--- src/rtl/counter_seq_pkg.sv ---
`default_nettype none
// ============================================================================
// Module      : counter_seq_pkg
// Description : Shared definitions for the counter_seq command sequencer:
//               command opcode encodings and the sequencer state encoding.
// Revision    : 1.0 - initial release
// ============================================================================
package counter_seq_pkg;

    // Command opcodes carried on cmd_op
    typedef enum logic [1:0] {
        OP_NOP   = 2'd0,
        OP_LOAD  = 2'd1,
        OP_RUN   = 2'd2,
        OP_ABORT = 2'd3
    } op_e;

    // Sequencer states
    typedef enum logic [1:0] {
        ST_IDLE = 2'd0,
        ST_LOAD = 2'd1,
        ST_RUN  = 2'd2,
        ST_DONE = 2'd3
    } state_e;

endpackage : counter_seq_pkg
`default_nettype wire

--- src/rtl/counter_seq_tick.sv ---
`default_nettype none
// ============================================================================
// Module      : counter_seq_tick
// Description : Prescaler tick generator for RUN cadence. Reloads the divisor
//               when a RUN command is accepted; while stepping it counts down
//               and raises 'tick' whenever the count is zero, then reloads.
//               With div = D a tick is issued every D+1 stepped cycles.
//               The whole module only exists when COUNTER_SEQ_PRESCALE_EN is
//               defined, so default builds contain no divider logic at all.
// Ports       : clk, rst_n (async, active-low)
//               load  - RUN accepted: capture div, restart the count
//               step  - sequencer is in RUN: advance the count
//               div   - divisor D (DIV_W bits)
//               tick  - pulse permit, combinational from the count register
// Revision    : 1.0 - initial release
// ============================================================================
`ifdef COUNTER_SEQ_PRESCALE_EN
module counter_seq_tick #(
    parameter int DIV_W = 8
) (
    input  logic             clk,
    input  logic             rst_n,
    input  logic             load,
    input  logic             step,
    input  logic [DIV_W-1:0] div,
    output logic             tick
);

    localparam logic [DIV_W-1:0] c_one = {{(DIV_W-1){1'b0}}, 1'b1};

    logic [DIV_W-1:0] r_div;
    logic [DIV_W-1:0] r_cnt;

    // The first RUN pulse is issued on acceptance itself, so the count starts
    // at D and reaches zero exactly D cycles after each pulse cycle.
    always_ff @(posedge clk or negedge rst_n) begin
        if (!rst_n) begin
            r_div <= '0;
            r_cnt <= '0;
        end else if (load) begin
            r_div <= div;
            r_cnt <= div;
        end else if (step) begin
            if (r_cnt == '0) begin
                r_cnt <= r_div;
            end else begin
                r_cnt <= r_cnt - c_one;
            end
        end
    end

    assign tick = (r_cnt == '0);

endmodule : counter_seq_tick
`endif
`default_nettype wire

--- src/rtl/counter_seq.sv ---
`default_nettype none
// ============================================================================
// Module      : counter_seq
// Description : Command-driven sequencer generating cen/wen/dat for a
//               loadable up-counter. Accepts NOP/LOAD/RUN/ABORT over a
//               valid/ready handshake and keeps a shadow of the value the
//               counter holds after every pulse.
// Ports       : clk, rst_n (async, active-low)
//               cmd_valid/cmd_ready handshake; cmd_op, cmd_arg (LOAD value),
//               cmd_len (RUN pulse count), cmd_div (RUN cadence divisor)
//               cen, wen, dat  - counter control (registered)
//               busy, done     - status (registered)
//               shadow         - expected counter value (registered)
// Config      : COUNTER_SEQ_PRESCALE_EN - when defined, RUN pulses cen every
//               cmd_div+1 cycles via counter_seq_tick; otherwise cmd_div is
//               ignored and RUN pulses every cycle.
// Revision    : 1.0 - initial release
// ============================================================================
module counter_seq
    import counter_seq_pkg::*;
#(
    parameter int WIDTH = 8,
    parameter int LEN_W = 16,
    parameter int DIV_W = 8
) (
    input  logic             clk,
    input  logic             rst_n,
    input  logic             cmd_valid,
    output logic             cmd_ready,
    input  logic [1:0]       cmd_op,
    input  logic [WIDTH-1:0] cmd_arg,
    input  logic [LEN_W-1:0] cmd_len,
    input  logic [DIV_W-1:0] cmd_div,
    output logic             cen,
    output logic             wen,
    output logic [WIDTH-1:0] dat,
    output logic             busy,
    output logic             done,
    output logic [WIDTH-1:0] shadow
);

    localparam logic [LEN_W-1:0] c_len_one = {{(LEN_W-1){1'b0}}, 1'b1};
    localparam logic [WIDTH-1:0] c_wid_zero = '0;

    state_e           r_state;
    state_e           w_state_nxt;
    logic [LEN_W-1:0] r_rem;
    logic [LEN_W-1:0] w_rem_nxt;
    logic             r_cen;
    logic             w_cen_nxt;
    logic             r_wen;
    logic             w_wen_nxt;
    logic             r_done;
    logic             w_done_nxt;
    logic             r_busy;
    logic [WIDTH-1:0] r_dat;
    logic [WIDTH-1:0] w_dat_nxt;
    logic [WIDTH-1:0] r_shadow;
    logic [WIDTH-1:0] w_shadow_nxt;

    logic             w_accept;
    logic             w_tick;

    // Ready is the only combinational output. In RUN only an ABORT may be
    // taken, so a pending LOAD/RUN simply waits for IDLE.
    assign cmd_ready = rst_n & ((r_state == ST_IDLE) |
                                ((r_state == ST_RUN) & (cmd_op == OP_ABORT)));
    assign w_accept  = cmd_valid & cmd_ready;

`ifdef COUNTER_SEQ_PRESCALE_EN
    logic w_run_load;
    logic w_in_run;

    assign w_run_load = w_accept & (r_state == ST_IDLE) & (cmd_op == OP_RUN);
    assign w_in_run   = (r_state == ST_RUN);

    counter_seq_tick #(
        .DIV_W (DIV_W)
    ) u_tick (
        .clk   (clk),
        .rst_n (rst_n),
        .load  (w_run_load),
        .step  (w_in_run),
        .div   (cmd_div),
        .tick  (w_tick)
    );
`else
    // No divider: every RUN cycle is a pulse cycle; cmd_div is intentionally
    // left unconnected to any logic.
    logic w_unused_div;
    assign w_unused_div = ^cmd_div;
    assign w_tick       = 1'b1;
`endif

    // ------------------------------------------------------------------------
    // Next-state and next-output logic. Outputs are computed here one cycle
    // ahead and registered below, so every pulse lands in the cycle right
    // after the decision edge.
    // ------------------------------------------------------------------------
    always_comb begin
        w_state_nxt  = r_state;
        w_rem_nxt    = r_rem;
        w_cen_nxt    = 1'b0;
        w_wen_nxt    = 1'b0;
        w_done_nxt   = 1'b0;
        w_dat_nxt    = r_dat;
        // The counter increments at the edge that ends a cen cycle, so the
        // shadow follows the registered pulse. This also covers a pulse that
        // is in flight when an ABORT is accepted.
        w_shadow_nxt = r_shadow + {c_wid_zero[WIDTH-1:1], r_cen};

        case (r_state)
            ST_IDLE: begin
                if (w_accept) begin
                    case (cmd_op)
                        OP_LOAD: begin
                            w_state_nxt = ST_LOAD;
                            w_wen_nxt   = 1'b1;
                            w_dat_nxt   = cmd_arg;
                        end
                        OP_RUN: begin
                            if (cmd_len == '0) begin
                                w_state_nxt = ST_DONE;
                                w_done_nxt  = 1'b1;
                            end else begin
                                // First pulse is issued on acceptance; r_rem
                                // counts the pulses still to come, so it can
                                // never wrap below zero even for max length.
                                w_state_nxt = ST_RUN;
                                w_cen_nxt   = 1'b1;
                                w_rem_nxt   = cmd_len - c_len_one;
                            end
                        end
                        default: begin
                            // NOP and ABORT in IDLE are consumed silently
                        end
                    endcase
                end
            end

            ST_LOAD: begin
                // wen is high during this cycle; the counter takes dat at the
                // closing edge and so does the shadow.
                w_shadow_nxt = r_dat;
                w_state_nxt  = ST_DONE;
                w_done_nxt   = 1'b1;
            end

            ST_RUN: begin
                if (w_accept) begin
                    // Only ABORT can be accepted here: stop without done
                    w_state_nxt = ST_IDLE;
                    w_rem_nxt   = '0;
                end else if (r_rem == '0) begin
                    w_state_nxt = ST_DONE;
                    w_done_nxt  = 1'b1;
                end else if (w_tick) begin
                    w_cen_nxt = 1'b1;
                    w_rem_nxt = r_rem - c_len_one;
                end
            end

            ST_DONE: begin
                w_state_nxt = ST_IDLE;
            end

            default: begin
                w_state_nxt = ST_IDLE;
            end
        endcase
    end

    // ------------------------------------------------------------------------
    // State register
    // ------------------------------------------------------------------------
    always_ff @(posedge clk or negedge rst_n) begin
        if (!rst_n) begin
            r_state <= ST_IDLE;
        end else begin
            r_state <= w_state_nxt;
        end
    end

    // ------------------------------------------------------------------------
    // Registered datapath and outputs
    // ------------------------------------------------------------------------
    always_ff @(posedge clk or negedge rst_n) begin
        if (!rst_n) begin
            r_rem    <= '0;
            r_cen    <= 1'b0;
            r_wen    <= 1'b0;
            r_done   <= 1'b0;
            r_busy   <= 1'b0;
            r_dat    <= '0;
            r_shadow <= '0;
        end else begin
            r_rem    <= w_rem_nxt;
            r_cen    <= w_cen_nxt;
            r_wen    <= w_wen_nxt;
            r_done   <= w_done_nxt;
            r_busy   <= (w_state_nxt != ST_IDLE);
            r_dat    <= w_dat_nxt;
            r_shadow <= w_shadow_nxt;
        end
    end

    assign cen    = r_cen;
    assign wen    = r_wen;
    assign dat    = r_dat;
    assign busy   = r_busy;
    assign done   = r_done;
    assign shadow = r_shadow;

endmodule : counter_seq
`default_nettype wire

--- config.mk ---
export PLATFORM = asap7
export DESIGN_NAME = counter_seq
export DESIGN_NICKNAME = d
export VERILOG_FILES = /design/src/rtl/counter_seq_pkg.sv /design/src/rtl/counter_seq_tick.sv /design/src/rtl/counter_seq.sv
export SDC_FILE = /design/constraint.sdc
export NUM_CORES = 1
export LEC_CHECK = 0
export BUFFER_PORTS_ARGS = -buffer_cell BUFx2_ASAP7_75t_R
export CAP_MARGIN = 0
export CORE_MARGIN = 2
export CORE_UTILIZATION = 32
export CORNER = BC
export CTS_BUF_LIST = BUFx2_ASAP7_75t_R BUFx4_ASAP7_75t_R BUFx8_ASAP7_75t_R
export DETAILED_ROUTE_END_ITERATION = 10
export HOLD_SLACK_MARGIN = 12.0
export PLACE_DENSITY_LB_ADDON = 0.3
export SYNTH_ARGS = -nofsm -noshare
export SYNTH_HDL_FRONTEND = slang
export SYNTH_SLANG_ARGS = --single-unit
--- constraint.sdc ---
# times in ps, capacitances in fF
create_clock -name clk -period 680 [get_ports clk]
set_input_delay 102 -clock clk [delete_from_list [all_inputs] [get_ports clk]]
set_output_delay 102 -clock clk [all_outputs]
set_load 2 [all_outputs]
## After elaboration in Yosys (flattened, before gate mapping)

Cells that the tools add are included.

| storage, ports and cells | value |
|---|---|
| flip-flop bits (word level) | 38 |
| input bits | 37 |
| word-level logic and storage cells | 60 |

| operators by class | value |
|---|---|
| add/sub/neg operators | 3 |
| equal/unequal tests | 10 |
| muxes and demuxes | 28 |
| bitwise logic cells | 4 |
| reduce and logical (&&, ||, !) cells | 7 |

Operators with widths:

| cell | count |
|---|---|
| $mux W16 | 5 |
| $logic_not A16 Y1 | 2 |
| $pmux W16 S2 | 1 |
| $sub A16 B1 Y16 const B | 2 |
| $mux W1 | 14 |
| $add A8 B1 Y8 | 1 |
| $eq A2 B2 Y1 const B | 4 |
| $mux W8 | 1 |
| $pmux W2 S4 | 1 |
| $mux W2 | 3 |
| $reduce_and A5 Y1 | 1 |
| $eq A2 B1 Y1 const B | 2 |
| $ne A2 B2 Y1 const B | 2 |
| $pmux W2 S2 | 1 |
| $reduce_bool A2 Y1 | 2 |
| $and A1 B1 Y1 | 3 |
| $ne A3 B3 Y1 const B | 1 |
| $pmux W1 S3 | 1 |
| $reduce_and A3 Y1 | 1 |
| $logic_not A2 Y1 | 1 |
| $ne A2 B1 Y1 const B | 1 |
| $pmux W1 S2 | 1 |
| $or A1 B1 Y1 | 1 |

## Depth between registers and ports, before layout

Gate-level depths: netlist (run 1).

| depth | value |
|---|---|
| depth after elaboration | 8 |
| gate-level depth with buffers | 8 |
| depth with buffers taken out | 5 |

## Worst setup path after synthesis (run 1)

Ideal clock, no wire load.

| path | value |
|---|---|
| kind | input -> register |
| start point | in cmd_len[0] |
| end point | reg r_rem[7] |
| arrival | 274.1 ps |
| data required time | 664.4 ps |
| path slack | 390.3 ps |
| stages | 8 |
| path buffers | 3 |
| cells stage by stage | OR5x1 BUFx3 OR4x1 OA211x2 BUFx6f BUFx12f OA211x2 OAI22x1 |

| between the ends | value |
|---|---|
| longest elaborated chain between the ends | 5 |
| elaborated cells on any way between the ends | 8 |
| those cells by class | 1 x add/sub; 1 x eq/ne; 4 x mux; 2 x reduce/logical |

Ends and longest elaborated chain:

| element | RTL line | text |
|---|---|---|
| start, declared | counter_seq.sv:32 | `input logic [LEN_W-1:0] cmd_len,` |
| $sub A16 B1 Y16 | counter_seq.sv:131 | `w_rem_nxt = cmd_len - c_len_one;` |
| $mux W16 | counter_seq.sv:122 | `if (cmd_len == '0) begin` |
| $mux W16 | counter_seq.sv:115 | `case (cmd_op)` |
| $mux W16 | counter_seq.sv:114 | `if (w_accept) begin` |
| $pmux W16 S2 | counter_seq.sv:112 | `case (r_state)` |
| end signal, assigned | counter_seq.sv:197 | `r_rem <= w_rem_nxt;` |
| end, declared | counter_seq.sv:47 | `logic [LEN_W-1:0] r_rem;` |

Parallel ways exist; a longest one is shown, timed or not. The select of a mux whose other input is x is not followed.
A chain may end at the register's enable or synchronous reset.

## Worst setup path in the final report (run 1)

| path | value |
|---|---|
| start point | in rst_n |
| end point | out cmd_ready |

| between the ends | value |
|---|---|
| longest elaborated chain between the ends | 1 |

Ends and longest elaborated chain:

| element | RTL line | text |
|---|---|---|
| start, declared | counter_seq.sv:27 | `input logic rst_n,` |
| $and A1 B1 Y1 | counter_seq.sv:66 | `assign cmd_ready = rst_n & ((r_state == ST_IDLE) \|` |
| end, declared | counter_seq.sv:29 | `output logic cmd_ready,` |

No other way between the ends.

==> impl_metrics.csv, run 1 <==
group,metric,value,unit
timing,rsz0062_at_grt,"no",
critical_path,cp_max_fo,41,
layout,final_cell_area,43.8,µm²
critical_path,critical-path-max-stage-delay,56,ps
timing,maxSlewViolCount,0,
global_routing,overflow,0,
yosys,synth_cell_type_count,33,
yosys,synth_simple_gate_area_share,23.0,%
critical_path,path_cells,"BUFx2 -> AND3x1 -> BUFx2",
global_routing,grt_max_degree,42,
yosys,ys.flop_type,"DFFASRHQNx1",
clock_network,clkSinkCount,38,
critical_path,crit_slowest_cell,"BUFx2",
die,start_util,32.7,%
yosys,async_reset_ff_share,100,%
critical_path,cpMostUsedCell,"BUFx2",
min_path,hold_class,"flip-flop to flip-flop",
yosys,ys_seq_area_share,39.3,%
die,die_w,14.7,µm
clock_network,cts_root_buffer,"BUFx4",
die,ios,58,
drt,route.detailed.vias_per_inst,6.74,
die,coreArea,112,µm²
timing,hold_viol_final,0,
drt,ant_nets,0,
critical_path,critical-path-top-delay-family,"buffers and inverters",
power_and_ir_drop,power.density,11600,mW/mm²
layout,antenna_cells,0,
yosys,yosysWarnings,1,
critical_path,path_class,"input port to output port",
placement,placed_area,43.0,µm²
layout,final_nets,382,
timing,slew_headroom,58.9,%
timing,finalClockSkew,2.30,ps
drt,wl,808,µm
clock_network,cts_resized,0,
yosys,synth_top_area_share,39.3,%
timing,clock.fmax,3130,MHz
clock_network,clk_pin_slew,18,ps
yosys,synth.ff_latch_count,38,
drt,route.detailed.drc,0,
run_status,outcome,"finished, final reports clean",
critical_path,cp.arrival,218,ps
drt,drt-pass1-iter-count,3,
job,max_cap_violations,0,
clock_network,cts_tree,"done",
clock_network,cts.path.max_buffers,2,
yosys,netlist_area,36.7,µm²
layout,drive_gt1_share,29.2,%
die,die_h,14.7,µm
critical_path,required,578,ps
yosys,netlist_top_cells_area,"DFFASRHQNx1 39%, AO21x1 6.4%, XNOR2x2 5.7%",
die,die_area,216,µm²
drt,route.vias.total,2859,
yosys,synth-adder-area-share,0,%
critical_path,endpoint_kind,"output port",
placement,port_buffers,49,
timing,fin_crit_sh,47.0,%
global_routing,grt_pass1_wl,1.29,mm
power_and_ir_drop,p_total,0.507,mW
yosys,synth-compound-area-share,24.3,%
clock_network,clk_latency,42,ps
power_and_ir_drop,p_leak,20.3,nW
yosys,synth_xor_area_share,6.12,%
clock_network,htree_num_levels,2,
drt,wire_per_inst,1.91,µm
drt,drt_iter0_drc,86,
power_and_ir_drop,peakVddDrop,0.00441,V
yosys,synth_area_per_cell,0.139,µm²
placement,place_congestion,0.569,
yosys,synth_area_leader_cell,"DFFASRHQNx1",
clock_network,cts_hold_buffers,0,
placement,dpl.hpwl,614,µm
critical_path,critPathLaunchType,"input port",
timing,setup_tns,0,ps
timing,finalSetupViolCount,0,
yosys,synth_comb_area_leader,"compound AO/OA/AOI/OAI gates",
clock_network,post_cts.repair.setup_buffers,0,
global_routing,grt.total_usage,4.56,%
placement,dp.cells,416,
layout,syn2layout_area_growth,19.4,%
timing,worst-slew-pin-transition,132,ps
clock_network,numCtsBuffers,5,
global_routing,grt_pass1_vias,2538,
layout,instances_no_fill,424,
critical_path,crit_buf_inv,2,
yosys,synthCells,264,
die,rows,39,
timing,fin_crit,320,ps
layout,final_core_util,39.1,%
[state kept, by name (all words and copies together), names as in the netlist]
| name | cells |
|---|---|
| busy | 1 |
| r_state | 2 |
| wen | 1 |
| dat | 8 |
| cen | 1 |
| done | 1 |
| r_rem | 16 |
| shadow | 8 |
[cells by family (layout without fill, tap and decap cells)]
group / Yosys count / in the layout
compound gates: 77 / 77
xor+xnor: 14 / 14
buf+inv: 46 / 91
flops: 38 / 38
other cells: 1 / 38
simple gates: 88 / 88
[layer usage]
metal	vias up	global-route usage, %	wire length [µm]	part of all wire, %
M1	1075	-	-	-
M2	1569	11.0	328	41
M3	177	8.34	371	46
M4	38	1.51	66	8.2
M5	0	1.59	42	5.2
M6	0	0	0	0
M7	-	0	0	0
[cell usage after synthesis (2+ instances only)]
cell type / count
OR2x2: 7
OAI22x1: 8
AOI21x1: 7
AOI22x1: 4
OR5x1: 4
BUFx2: 8
XNOR2x2: 13
AND2x2: 8
AND5x1: 3
OAI21x1: 6
OA211x2: 9
AO21x1: 27
OR3x1: 11
INVx1: 34
NOR2x1: 9
NAND2x1: 9
AO32x1: 8
AND3x1: 17
NOR3x1: 2
AND4x1: 11
OR4x1: 5
OA22x2: 4
NAND3x1: 2
BUFx3: 2
DFFASRHQNx1: 38
[layout by cell type, fill, tap and decap left out]
| cell | count |
|---|---|
| INVx1 | 34 |
| NOR3x1 | 2 |
| OAI22x1 | 8 |
| AOI211x1 | 1 |
| AO31x2 | 1 |
| NAND2x1 | 9 |
| AND4x1 | 11 |
| AO21x1 | 27 |
| AOI22x1 | 4 |
| AND5x1 | 3 |
| BUFx8 | 1 |
| AND2x2 | 8 |
| AO32x1 | 8 |
| DFFASRHQNx1 | 38 |
| OR3x1 | 11 |
| AOI21x1 | 7 |
| AOI221x1 | 1 |
| OA22x2 | 4 |
| OR2x2 | 7 |
| NOR2x1 | 9 |
| OA21x2 | 1 |
| XNOR2x2 | 13 |
| AND3x1 | 17 |
| NAND3x1 | 2 |
| INVx2 | 1 |
| TIEHIx1 | 38 |
| BUFx4 | 5 |
| XOR2x2 | 1 |
| OAI21x1 | 6 |
| OA211x2 | 9 |
| BUFx2 | 49 |
| OR5x1 | 4 |
| OR4x1 | 5 |
| INVx4 | 1 |
[area by class of cell]
type | count | area (µm²)
multi-input combinational | 179 | 19.6
inverter | 34 | 1.49
sequential | 38 | 14.4
clock buffer | 6 | 0.685
tap | 78 | 2.27
timing repair buffer | 49 | 3.57
clock inverter | 2 | 0.146
tie | 38 | 1.66
fill | 596 | 68.2
[worst register-to-register path, delay by kind of cell, from the launching register on]
kind	cells	stage delay, ps
simple gates	4	171
flops	1	58
compound gates	1	21
[power by group]
group          leakage, nW  switching (mW)  total, mW  internal (mW)
logic                 15.3           0.135      0.264          0.129
clock network        0.631          0.0294     0.0550         0.0256
registers             4.35          0.0472      0.188          0.141
total                 20.3           0.212      0.507          0.296
[final timing paths]
check                         start   endpoint  slack (ps)  depth (start not counted)
setup / recovery              rst_n  cmd_ready         360                          3
hold / removal             r_rem[6]   r_rem[6]          41                          1
setup reg to reg           r_rem[0]  r_rem[14]         423                          5
hold reg to reg            r_rem[6]   r_rem[6]          41                          1
max in group asynchronous     rst_n   r_rem[7]         572                          1
min in group asynchronous     rst_n  shadow[2]          80                          1
[metrics by stage]
| step | hold WS [ps] | setup slack (ps) |
|---|---|---|
| after floorplan | 39.2 | 390 |
| after global placement | 41.3 | 322 |
| after global routing | 42.0 | 351 |
| after detailed placement | 41.0 | 322 |
| final | 41.5 | 360 |
| after CTS | 41.4 | 360 |
Note: power is estimated with default switching activity, not from simulation.
==> run 2: changes to the inputs <==
==> constraint.sdc (replaced) <==
# times in ps, capacitances in fF
create_clock -name clk -period 330 [get_ports clk]
set_input_delay 49.5 -clock clk [delete_from_list [all_inputs] [get_ports clk]]
set_output_delay 49.5 -clock clk [all_outputs]
set_load 2 [all_outputs]
==> run 2 against run 1 <==
Highest routed layer unchanged. Combinational power rose by 110%. First-iteration DRC count down 3.5%. Flip-flop and latch count is the same. Die area unchanged. Global-route usage grew 0.094 points. Clock power increased by 110%. Worst hold slack lost 25 ps. Clock-buffer cell count stayed put. Largest power group unchanged.
==> impl_metrics.csv, run 2 (synthesis results as in run 1) <==
group,metric,value,unit
timing,maxSlewViolCount,0,
critical_path,required,358,ps
global_routing,overflow,0,
global_routing,grt_pass1_wl,1.33,mm
critical_path,endpoint_kind,"flip-flop",
die,ios,58,
layout,antenna_cells,0,
global_routing,grt.total_usage,4.66,%
critical_path,reg2reg_slack,94,ps
layout,final_nets,387,
timing,setup_tns,0,ps
critical_path,critPathLaunchType,"flip-flop",
clock_network,numCtsBuffers,5,
die,coreArea,112,µm²
power_and_ir_drop,swShare,41.6,%
timing,fin_crit,236,ps
critical_path,timing.rr.start,"r_rem[0]",
placement,port_buffers,49,
power_and_ir_drop,switchingPower,0.438,mW
critical_path,path_class,"flip-flop to flip-flop",
layout,syn2layout_area_growth,20.6,%
power_and_ir_drop,p_int,0.615,mW
layout,final_common_cell,"BUFx2",
die,die_area,216,µm²
layout,final_cell_mix,"50 x BUFx2, 38 x DFFASRHQNx1, 38 x TIEHIx1",
layout,top_register,"r_rem",
critical_path,cp.arrival,264,ps
die,die_h,14.7,µm
power_and_ir_drop,p_leak,20.7,nW
power_and_ir_drop,comb_power_share,52.4,%
clock_network,clk_pin_slew,17,ps
clock_network,clkSinkCount,38,
clock_network,clk_latency,42,ps
placement,dpl.hpwl,641,µm
layout,largest_register_ffs,16,
drt,ant_nets,0,
timing,finalSetupViolCount,0,
layout,drive_gt1_share,30.2,%
min_path,hold_class,"input port to asynchronous set/reset pin",
clock_network,cts_tree,"done",
timing,fin_crit_sh,71.6,%
run_status,outcome,"finished, final reports clean",
clock_network,cts.path.max_buffers,2,
drt,route.vias.total,2895,
drt,drt-pass1-iter-count,3,
power_and_ir_drop,seqPwrFrac,36.8,%
drt,wl,840,µm
layout,final_core_util,39.5,%
placement,place_congestion,0.572,
drt,drt_iter0_drc,83,
timing,rsz0062_at_grt,"no",
global_routing,grt_pass1_vias,2690,
drt,route.detailed.drc,0,
clock_network,htree_num_levels,2,
layout,multi_input_area,19.6,µm²
timing,fin_hold_ws,16.1,ps
timing,slew_headroom,61.7,%
clock_network,post_cts.repair.setup_buffers,0,
drt,wire_per_inst,1.96,µm
die,start_util,32.7,%
layout,seq_area,14.4,µm²
power_and_ir_drop,power.density,23800,mW/mm²
global_routing,grt_max_degree,33,
timing,finalClockSkew,2.57,ps
timing,clock.fmax,4230,MHz
critical_path,reg2reg_depth,5,
layout,fill_cells,589,
drt,route.detailed.vias_per_inst,6.75,
power_and_ir_drop,p_clk_share,10.7,%
critical_path,cp_max_fo,13,
die,rows,39,
timing,hold_viol_final,0,
clock_network,cts_root_buffer,"BUFx4",
critical_path,r2r-end,"r_rem[14]",
job,max_cap_violations,0,
power_and_ir_drop,peakVddDrop,0.00731,V
timing,worst-slew-pin-transition,122,ps
die,die_w,14.7,µm
-- run 2: metrics by stage --
step           total power, mW  instances  cell area, µm²  worst slack (ps)
3_5_place_dp             0.946        420            43.3              70.7
4_1_cts                   1.06        429            44.2              97.2
3_3_place_gp             0.942        420            43.3              71.1
5_1_grt                   1.09        429            44.2              87.4
6_report                  1.05        429            44.2              93.8
2_1_floorplan            0.849        301            38.3              92.8
-- run 2: repair_timing --
item	CTS	global route
gates resized for setup	0	0
endpoints found under the hold margin	6	0
hold buffers	1	0
-- run 2: worst max path at each step --
stage,endpoint,startpoint
finish,r_rem[14],r_rem[0]
CTS,r_rem[14],r_rem[0]
global route,r_rem[14],r_rem[0]
detailed placement,r_rem[4],cmd_len[0]
global placement,r_rem[4],cmd_len[0]
floorplan,r_rem[7],cmd_len[0]
-- run 2: power by group through the flow --
| stage | clock network, mW | registers (mW) | logic (mW) |
|---|---|---|---|
| floorplan | 0 | 0.374 | 0.475 |
| global placement | 0 | 0.392 | 0.550 |
| detailed placement | 0 | 0.393 | 0.553 |
| CTS | 0.115 | 0.388 | 0.556 |
| global route | 0.121 | 0.394 | 0.579 |
| finish | 0.113 | 0.388 | 0.552 |
-- run 2: area by class of cell --
cell class | count | area share [%]
clock buffers | 6 | 1.55
clock inverters | 2 | 0.330
inverters | 34 | 3.36
multi-input cells | 179 | 44.3
flip-flops and latches | 38 | 32.6
well taps | 78 | 5.14
tie cells | 38 | 3.76
repair buffers | 54 | 9.03
-- run 2: worst max-delay path, stage by stage (launching register included) --
cell and delay (ps):
DFFASRHQNx1 59, AND4x1 47, NAND3x1 28, OR2x2 36, OA211x2 37, OAI22x1 11
-- run 2: metal layers --
metal / GRT usage (%) / part of all wire [%] / wire (µm) / vias up
M7: 0 / 0 / 0 / -
M6: 0 / 0 / 0 / 0
M5: 1.87 / 6.1 / 51 / 0
M4: 1.51 / 7.0 / 59 / 41
M3: 9.22 / 48 / 399 / 180
M2: 10.2 / 39 / 330 / 1589
M1: - / - / - / 1085
==> run 3: changes to the inputs <==
==> constraint.sdc (replaced) <==
# times in ps, capacitances in fF
create_clock -name clk -period 220 [get_ports clk]
set_input_delay 33 -clock clk [delete_from_list [all_inputs] [get_ports clk]]
set_output_delay 33 -clock clk [all_outputs]
set_load 2 [all_outputs]
==> run 3 against run 2 <==
Global-route usage about the same. Utilization up 2.9 points. Routed wire length down 0.71%. Sequential power up 38%. Die area unchanged. Clock-buffer cell count down 1. Register-to-register slack worse by 81 ps. Worst hold slack worse by 1.9 ps. Fmax up 14%. Largest power group unchanged.
==> impl_metrics.csv, run 3 (synthesis results as in run 1) <==
group,metric,value,unit
min_path,hold_path_end,"dat[2]",
critical_path,cp_max_fo,14,
layout,largest_register_ffs,16,
power_and_ir_drop,p_total,1.67,mW
clock_network,cts_resized,0,
critical_path,critical-path-top-delay-family,"compound AO/OA/AOI/OAI gates",
critical_path,reg2reg_depth,6,
placement,dpl.hpwl,666,µm
critical_path,path_class,"flip-flop to flip-flop",
placement,place_congestion,0.541,
critical_path,crit_buf_inv,2,
timing,post-route-worst-setup-slack,12.8,ps
drt,route.vias.total,2921,
power_and_ir_drop,p_leak,23.4,nW
placement,dp.cells,448,
timing,worst-slew-pin-transition,83.4,ps
layout,seq_area,14.4,µm²
timing,slew_headroom,73.9,%
clock_network,cts_tree,"done",
global_routing,m3_usage,9.61,%
timing,finalClockSkew,2.54,ps
layout,final_nets,425,
timing,hold_viol_final,0,
global_routing,grt.total_usage,4.62,%
power_and_ir_drop,peakVddDrop,0.0138,V
critical_path,crit_slowest_cell,"DFFASRHQNx1",
die,rows,39,
drt,wire_per_inst,1.79,µm
critical_path,path_cells,"INVx1 -> BUFx3 -> OR3x1 -> OA22x2 -> AOI21x1 -> AO21x1",
timing,setup_tns,0,ps
global_routing,grt_pass1_vias,2762,
timing,rsz0062_at_grt,"no",
layout,top_register,"r_rem",
job,max_cap_violations,0,
clock_network,clk_latency,42,ps
clock_network,post_cts.repair.setup_buffers,0,
global_routing,grtUsagem4,1.14,%
drt,wl,834,µm
run_status,outcome,"finished, final reports clean",
drt,route.detailed.vias_per_inst,6.25,
clock_network,cts_hold_buffers,11,
timing,maxSlewViolCount,0,
critical_path,critPathLaunchType,"flip-flop",
clock_network,clk_pin_slew,19,ps
timing,fin_crit,207,ps
layout,fill_cells,606,
global_routing,overflow,0,
layout,syn2layout_area_growth,29.4,%
die,die_w,14.7,µm
min_path,whs_path_depth,3,
power_and_ir_drop,power.density,35200,mW/mm²
clock_network,cts.path.max_buffers,2,
drt,drt_iter0_drc,70,
layout,final_common_cell,"BUFx2",
global_routing,grtUsagem2,9.99,%
critical_path,r2r-end,"r_rem[9]",
global_routing,grt_pass1_wl,1.33,mm
critical_path,critical-path-max-stage-delay,55,ps
critical_path,cp.arrival,237,ps
drt,ant_nets,0,
layout,multi_input_area,19.6,µm²
layout,final_cell_mix,"60 x BUFx2, 38 x DFFASRHQNx1, 38 x TIEHIx1",
clock_network,htree_num_levels,2,
critical_path,reg2reg_slack,13,ps
layout,antenna_cells,0,
global_routing,busiest_layer,"M2",
layout,drive_gt1_share,37.0,%
timing,finalSetupViolCount,0,
die,coreArea,112,µm²
die,start_util,32.7,%
critical_path,endpoint_kind,"flip-flop",
layout,instances_no_fill,467,
clock_network,cts_root_buffer,"BUFx4",
timing,fin_crit_sh,94.2,%
placement,pre_cts_ws,0.632,ps
clock_network,clkSinkCount,38,
placement,placed_area,45.9,µm²
drt,route.detailed.drc,0,
drt,drt-pass1-iter-count,3,
min_path,hold_start,"cmd_arg[2]",
critical_path,timing.rr.start,"r_state[0]",
global_routing,grt_max_degree,34,
placement,port_buffers,49,
die,ios,58,
die,die_area,216,µm²
critical_path,required,250,ps
die,die_h,14.7,µm
clock_network,numCtsBuffers,5,
timing,clock.fmax,4830,MHz
layout,final_cell_area,47.5,µm²
min_path,hold_class,"input port to flip-flop",
## run 3: per-layer routing
layer | share of wire (%) | vias to the layer above | wire length, µm
M7 | 0 | - | 0
M5 | 5.4 | 0 | 45
M4 | 7.0 | 36 | 58
M2 | 38 | 1575 | 313
M6 | 0 | 0 | 0
M1 | - | 1161 | -
M3 | 50 | 149 | 417
## run 3: area by class of cell
| type | count | share of cell area (%) |
|---|---|---|
| tie cells | 38 | 3.50 |
| repair buffers | 92 | 15.4 |
| flip-flops and latches | 38 | 30.4 |
| multi-input cells | 179 | 41.3 |
| clock inverters | 3 | 0.522 |
| inverters | 34 | 3.13 |
| well taps | 78 | 4.79 |
| clock buffers | 5 | 1.08 |
## run 3: report_power, final
part,internal (mW),switching [mW]
clock network,0.0632,0.0969
registers,0.435,0.103
logic,0.491,0.481
## run 3: worst max path at each step
| stage | from | endpoint | slack [ps] | depth (start not counted) |
|---|---|---|---|---|
| floorplan | cmd_len[0] | r_rem[7] | 0.9 | 8 |
| global route | r_state[0] | r_rem[9] | 8 | 6 |
| finish | r_state[0] | r_rem[9] | 13 | 6 |
| global placement | cmd_len[0] | r_rem[15] | 0.5 | 7 |
| CTS | r_state[0] | r_rem[9] | 14 | 6 |
| detailed placement | cmd_len[0] | r_rem[15] | 0.6 | 7 |
## run 3: metrics by stage
stage                     hold WS, ps  util, %
after global placement           41.8     41.0
final                            14.3     42.4
after detailed placement         41.2     41.0
after CTS                        12.9     42.4
after global routing             12.3     42.4
after floorplan                  16.1        -
## run 3: worst min-delay path, stage by stage
cell,delay (ps)
BUFx2,11
BUFx2,12
AO21x1,14
